<file path="src/rtl/tx_arbiter.sv">
// tx_arbiter: two-source packet arbiter feeding a UART TX core
//   Purpose : locks the UART to one byte stream (CPU console or debug trace)
//             for a whole packet and alternates owners when both are waiting.
//   Ports   : i_clk            sole clock, rising edge
//             i_rst_n          asynchronous active-low reset
//             i_en             allows new grants (never aborts a packet)
//             i_cpu_valid/i_cpu_data/i_cpu_last, o_cpu_ready  CPU stream
//             i_dbg_valid/i_dbg_data/i_dbg_last, o_dbg_ready  debug stream
//             o_tx_stb/o_tx_data, i_tx_busy                   UART TX core
//             o_owner          00 none, 01 CPU, 10 debug
//             o_timeout        one-cycle pulse on a forced lock release
//   Option  : define TX_ARB_TIMEOUT_EN to release a stalled lock after
//             TIMEOUT cycles without owner valid; otherwise a lock is held
//             until the owner's last byte and o_timeout is tied low.
module tx_arbiter #(
    parameter int TIMEOUT = 1024
) (
    input  logic       i_clk,
    input  logic       i_rst_n,
    input  logic       i_en,
    input  logic       i_cpu_valid,
    input  logic [7:0] i_cpu_data,
    input  logic       i_cpu_last,
    output logic       o_cpu_ready,
    input  logic       i_dbg_valid,
    input  logic [7:0] i_dbg_data,
    input  logic       i_dbg_last,
    output logic       o_dbg_ready,
    output logic       o_tx_stb,
    output logic [7:0] o_tx_data,
    input  logic       i_tx_busy,
    output logic [1:0] o_owner,
    output logic       o_timeout
);
    typedef enum logic [1:0] {S_IDLE, S_SEND, S_WAIT} state_t;

    localparam logic [1:0] OWN_NONE = 2'b00;
    localparam logic [1:0] OWN_CPU  = 2'b01;
    localparam logic [1:0] OWN_DBG  = 2'b10;

    if (TIMEOUT < 1) begin : g_timeout_check
        $error("tx_arbiter: TIMEOUT must be at least 1");
    end

    state_t     state, state_nx;
    logic [1:0] owner_nx;
    logic       stb_nx;
    logic [7:0] data_nx;
    logic       prio, prio_nx;     // 1: debug wins a tie, 0: CPU wins
    logic       last_q, last_nx;   // last flag of the byte currently in flight
    logic       own_valid, own_last, send_ok, xfer, tmo_hit;
    logic [7:0] own_data;

    assign own_valid   = (o_owner == OWN_CPU && i_cpu_valid) || (o_owner == OWN_DBG && i_dbg_valid);
    assign own_data    = (o_owner == OWN_DBG) ? i_dbg_data : i_cpu_data;
    assign own_last    = (o_owner == OWN_DBG) ? i_dbg_last : i_cpu_last;
    assign send_ok     = (state == S_SEND) && !i_tx_busy;
    assign o_cpu_ready = send_ok && (o_owner == OWN_CPU);
    assign o_dbg_ready = send_ok && (o_owner == OWN_DBG);
    assign xfer        = send_ok && own_valid;

`ifdef TX_ARB_TIMEOUT_EN
    localparam int CW = $clog2(TIMEOUT + 1);

    logic [CW-1:0] idle_cnt;

    // Release on the edge at which the stall count would reach TIMEOUT.
    assign tmo_hit = (state == S_SEND) && !own_valid && (idle_cnt == CW'(TIMEOUT - 1));

    always_ff @(posedge i_clk or negedge i_rst_n) begin
        if (!i_rst_n) begin
            idle_cnt  <= '0;
            o_timeout <= 1'b0;
        end else begin
            idle_cnt  <= (state == S_SEND && !own_valid && !tmo_hit) ? idle_cnt + CW'(1) : '0;
            o_timeout <= tmo_hit;
        end
    end
`else
    assign tmo_hit   = 1'b0;
    assign o_timeout = 1'b0;
`endif

    always_ff @(posedge i_clk or negedge i_rst_n) begin
        if (!i_rst_n) begin
            state     <= S_IDLE;
            o_owner   <= OWN_NONE;
            o_tx_stb  <= 1'b0;
            o_tx_data <= 8'h00;
            prio      <= 1'b0;
            last_q    <= 1'b0;
        end else begin
            state     <= state_nx;
            o_owner   <= owner_nx;
            o_tx_stb  <= stb_nx;
            o_tx_data <= data_nx;
            prio      <= prio_nx;
            last_q    <= last_nx;
        end
    end

    always_comb begin
        state_nx = state;
        owner_nx = o_owner;
        stb_nx   = 1'b0;
        data_nx  = o_tx_data;
        prio_nx  = prio;
        last_nx  = last_q;
        case (state)
            S_IDLE: begin
                if (i_en && (i_cpu_valid || i_dbg_valid)) begin
                    state_nx = S_SEND;
                    owner_nx = (i_cpu_valid && (!i_dbg_valid || !prio)) ? OWN_CPU : OWN_DBG;
                end
            end
            S_SEND: begin
                if (xfer) begin
                    state_nx = S_WAIT;
                    stb_nx   = 1'b1;
                    data_nx  = own_data;
                    last_nx  = own_last;
                end else if (tmo_hit) begin
                    state_nx = S_IDLE;
                    owner_nx = OWN_NONE;
                    prio_nx  = (o_owner == OWN_CPU);
                end
            end
            S_WAIT: begin
                // busy only rises the cycle after the strobe, so the strobe
                // cycle itself must never count as "UART idle"
                if (!o_tx_stb && !i_tx_busy) begin
                    state_nx = last_q ? S_IDLE : S_SEND;
                    owner_nx = last_q ? OWN_NONE : o_owner;
                    prio_nx  = last_q ? (o_owner == OWN_CPU) : prio;
                end
            end
            default: state_nx = S_IDLE;
        endcase
    end
endmodule

</file>
<file path="config.mk">
export PLATFORM = ihp-sg13g2
export DESIGN_NAME = tx_arbiter
export DESIGN_NICKNAME = d
export VERILOG_FILES = /design/src/rtl/tx_arbiter.sv
export SDC_FILE = /design/constraint.sdc
export NUM_CORES = 1
export LEC_CHECK = 0
export ABC_AREA = 1
export CAP_MARGIN = 20
export CORE_AREA = 20 20 83 86
export DETAILED_ROUTE_END_ITERATION = 16
export DIE_AREA = 0 0 103 106
export DONT_BUFFER_PORTS = 1
export SYNTH_ARGS = -nofsm -noshare
export SYNTH_HDL_FRONTEND = slang
export SYNTH_SLANG_ARGS = --single-unit
</file>
<file path="constraint.sdc">
create_clock -name i_clk -period 0.8 [get_ports i_clk]
set_input_delay 0.08 -clock i_clk [delete_from_list [all_inputs] [get_ports i_clk]]
set_output_delay 0.08 -clock i_clk [all_outputs]
set_load 0.02 [all_outputs]
</file>
==> impl_metrics.env <==
export IMPL_io_buffers=0
export IMPL_path_buf_inv=2
export IMPL_violations="negative setup slack"
export IMPL_power_density_nw_per_um2=743
export IMPL_crit_family="simple AND/OR/NAND/NOR gates"
export IMPL_multi_input_area_um2=675
export IMPL_synth_nets=120
export IMPL_final_cell_mix="buf_1 (15), o21ai_1 (13), nor2_2 (11), dfrbpq_1 (11)"
export IMPL_seq_area_frac_synth_pct=49.7
export IMPL_ios=38
export IMPL_gp_congestion=0.556
export IMPL_reg2reg_depth=7
export IMPL_p_total_mw=1.36
export IMPL_synthFlopType="dfrbpq_1"
export IMPL_p_sw_share_pct=14.8
export IMPL_reg2reg_slack_ns=-0.11
export IMPL_layout_min_cycle_time_ns=0.907
export IMPL_path_class="reg -> reg"
export IMPL_startpoint="state[0]$_DFFE_PN0P_"
export IMPL_timing_rr_start="state[0]$_DFFE_PN0P_"
export IMPL_ys_warn_count=1
export IMPL_fin_util_pct=48.6
export IMPL_first_global_vias=691
export IMPL_status="finished with violations"
export IMPL_final_common_cell="buf_1"
export IMPL_synthMuxAreaShare_pct=1.23
export IMPL_reg2reg_to="o_tx_data[7]$_DFFE_PN0P_"
export IMPL_slew_violations=0
export IMPL_fin_nets=148
export IMPL_initial_core_util_pct=39.2
export IMPL_vias=673
export IMPL_htreeDepth=2
export IMPL_synth_cell_types=20
export IMPL_synth_comb_area_leader="simple AND/OR/NAND/NOR gates"
export IMPL_drive_gt1_share_pct=37.9
export IMPL_worstSetupPathDepth=7
export IMPL_dieHeight_um=106
export IMPL_grt_ovfl_total=0
export IMPL_min_path_type="in -> reg"
export IMPL_internal_power_mw=1.16
export IMPL_cts_root_buffer="buf_2"
export IMPL_first_pass_iters=4
export IMPL_antenna_cells=0
export IMPL_path_max_fanout=8
export IMPL_grt_total_usage_pct=4.17
export IMPL_antenna_found_initial=0
export IMPL_p_comb_share_pct=3.3
export IMPL_synth_ff_latch_count=15
export IMPL_cp_end_kind="register"
export IMPL_synth_simple_gate_area_share_pct=22.0
export IMPL_crit_path_start_kind="register"
export IMPL_p_leak_nw=129
export IMPL_drv_fanout=0
export IMPL_num_fill_cells=246
export IMPL_critPathMaxStageDelay_ns=0.21
export IMPL_synth_xor_area_share_pct=0
export IMPL_grt_setup_unrepaired="yes"
export IMPL_coreArea_um2=3770
export IMPL_critPathSlowestCell="dfrbpq_2"
export IMPL_nWellTaps=0
export IMPL_area_growth_pct=24.0
export IMPL_drt_initial_drc_count=46
export IMPL_max_freq_mhz=1100
export IMPL_path_cells="inv_4 > nor3_2 > nand3_1 > nand2_2 > buf_8 > nor2_2 > a21oi_2"
export IMPL_clockBufferDepth=2
export IMPL_synth_compound_area_share_pct=19.3
export IMPL_cts_tree="built"
export IMPL_setup_worst_path_end="o_tx_data[7]$_DFFE_PN0P_"
export IMPL_worst_pin_slew_ns=0.203
export IMPL_cap_violations=0
export IMPL_setup_slack_ns=-0.107
export IMPL_cts_sinks=15
export IMPL_fin_skew_ns=0.00729
export IMPL_slew_headroom_pct=91.9
export IMPL_die_x_um=103
export IMPL_hold_path_depth=2
export IMPL_insertion_delay_ns=0.19
export IMPL_required_ns=0.87
export IMPL_num_rows=16
export IMPL_syn_area_um2=1480
export IMPL_clk_pin_slew_worst_paths_ns=0.05
export IMPL_hold_violations=0
export IMPL_antenna_left=0
export IMPL_synth_cells=96
export IMPL_drc=0
export IMPL_hpwl_mm=2.49
export IMPL_clock_power_share_pct=23.2
export IMPL_grt_pass1_wl_mm=4.59
export IMPL_crit_arrival_ns=0.97
export IMPL_avgSynthCellArea_um2=15.4
export IMPL_grt_max_degree=16
export IMPL_wire_per_inst_um=25.0
export IMPL_via_per_inst=5.43
export IMPL_pwr_share_seq_pct=73.6
export IMPL_setup_viol=15
export IMPL_dieArea_um2=10900
export IMPL_peakVddDrop_mv=6.26
export IMPL_cts_buffers=5
export IMPL_area_sequential_um2=742
export IMPL_fin_crit_sh_pct=113
export IMPL_power_switching_mw=0.201
export IMPL_drt_wl_total_mm=3.10
logic make-up after synthesis:
group | Yosys count
compound gates | 26
buf+inv | 14
flops | 15
mux | 1
other cells | 1
simple gates | 39
synth_stat cells, types with 2 or more instances:
master / n / area share (%)
dfrbpq_1: 15 / 50
nor2_1: 14 / 6.9
o21ai_1: 13 / 8.0
a21oi_2: 9 / 8.8
nand2b_1: 9 / 5.5
inv_1: 8 / 2.9
nand2_1: 7 / 3.4
nand3_1: 5 / 3.1
a21oi_1: 4 / 2.5
buf_1: 2 / 0.98
state kept, by name, indices dropped and copies added, names as in the netlist:
name,flops
o_owner,2
o_tx_data,8
o_tx_stb,1
prio,1
state,2
last_q,1
power by group through the flow:
stage	Clock [mW]	Sequential [mW]	Combinational (mW)
6_report	0.315	1.00	0.0443
3_3_place_gp	0	1.02	0.0281
2_1_floorplan	0	1.02	0.0262
5_1_grt	0.353	1.00	0.0493
4_1_cts	0.320	1.00	0.0418
3_5_place_dp	0	1.02	0.0289
through the flow:
| step | setup slack [ns] | instance area [µm²] | instances | hold slack, ns | setup TNS, ns |
|---|---|---|---|---|---|
| 6_report | -0.107 | 1830 | 124 | 0.0692 | -1.15 |
| 5_1_grt | -0.189 | 1830 | 124 | 0.0558 | -2.38 |
| 4_1_cts | -0.139 | 1770 | 121 | 0.0630 | -1.52 |
| 3_5_place_dp | -0.0846 | 1650 | 113 | 0.185 | -0.624 |
| 3_3_place_gp | -0.0566 | 1650 | 113 | 0.185 | -0.362 |
| 2_1_floorplan | -0.0555 | 1490 | 96 | 0.177 | -0.510 |
area by class of cell:
type	count	area share, %
clock buffer	6	2.87
timing repair buffer	25	15.6
inverter	10	3.56
clock inverter	1	0.297
sequential	15	40.5
multi-input combinational	66	36.8
tie	1	0.396
layer usage:
metal   up-vias  track usage, %  routed length, µm
Metal1      377               -                  -
Metal2      290            9.79               1520
Metal3        6            7.24               1550
Metal4        0               0                 28
Metal5        -               0                  0
repair_timing:
item                                    4_1_cts  5_1_grt
endpoints found under the hold margin        15        0
gates resized for setup                      12        9
hold buffers                                  1        0
endpoints found under the setup margin       15       17
pin swaps                                     6        7
setup buffers                                 1        2
worst min path at each step:
stage                        startpoint                       end  slack [ns]
after floorplan                 i_rst_n        last_q$_DFFE_PN0P_        0.18
after global placement          i_rst_n  o_tx_data[4]$_DFFE_PN0P_        0.18
after detailed placement        i_rst_n  o_tx_data[4]$_DFFE_PN0P_        0.19
after CTS                 i_dbg_data[1]  o_tx_data[1]$_DFFE_PN0P_        0.06
after global routing      i_dbg_data[1]  o_tx_data[1]$_DFFE_PN0P_        0.06
final                     i_dbg_data[4]  o_tx_data[4]$_DFFE_PN0P_        0.07
Power figures use the tool's default switching activity.
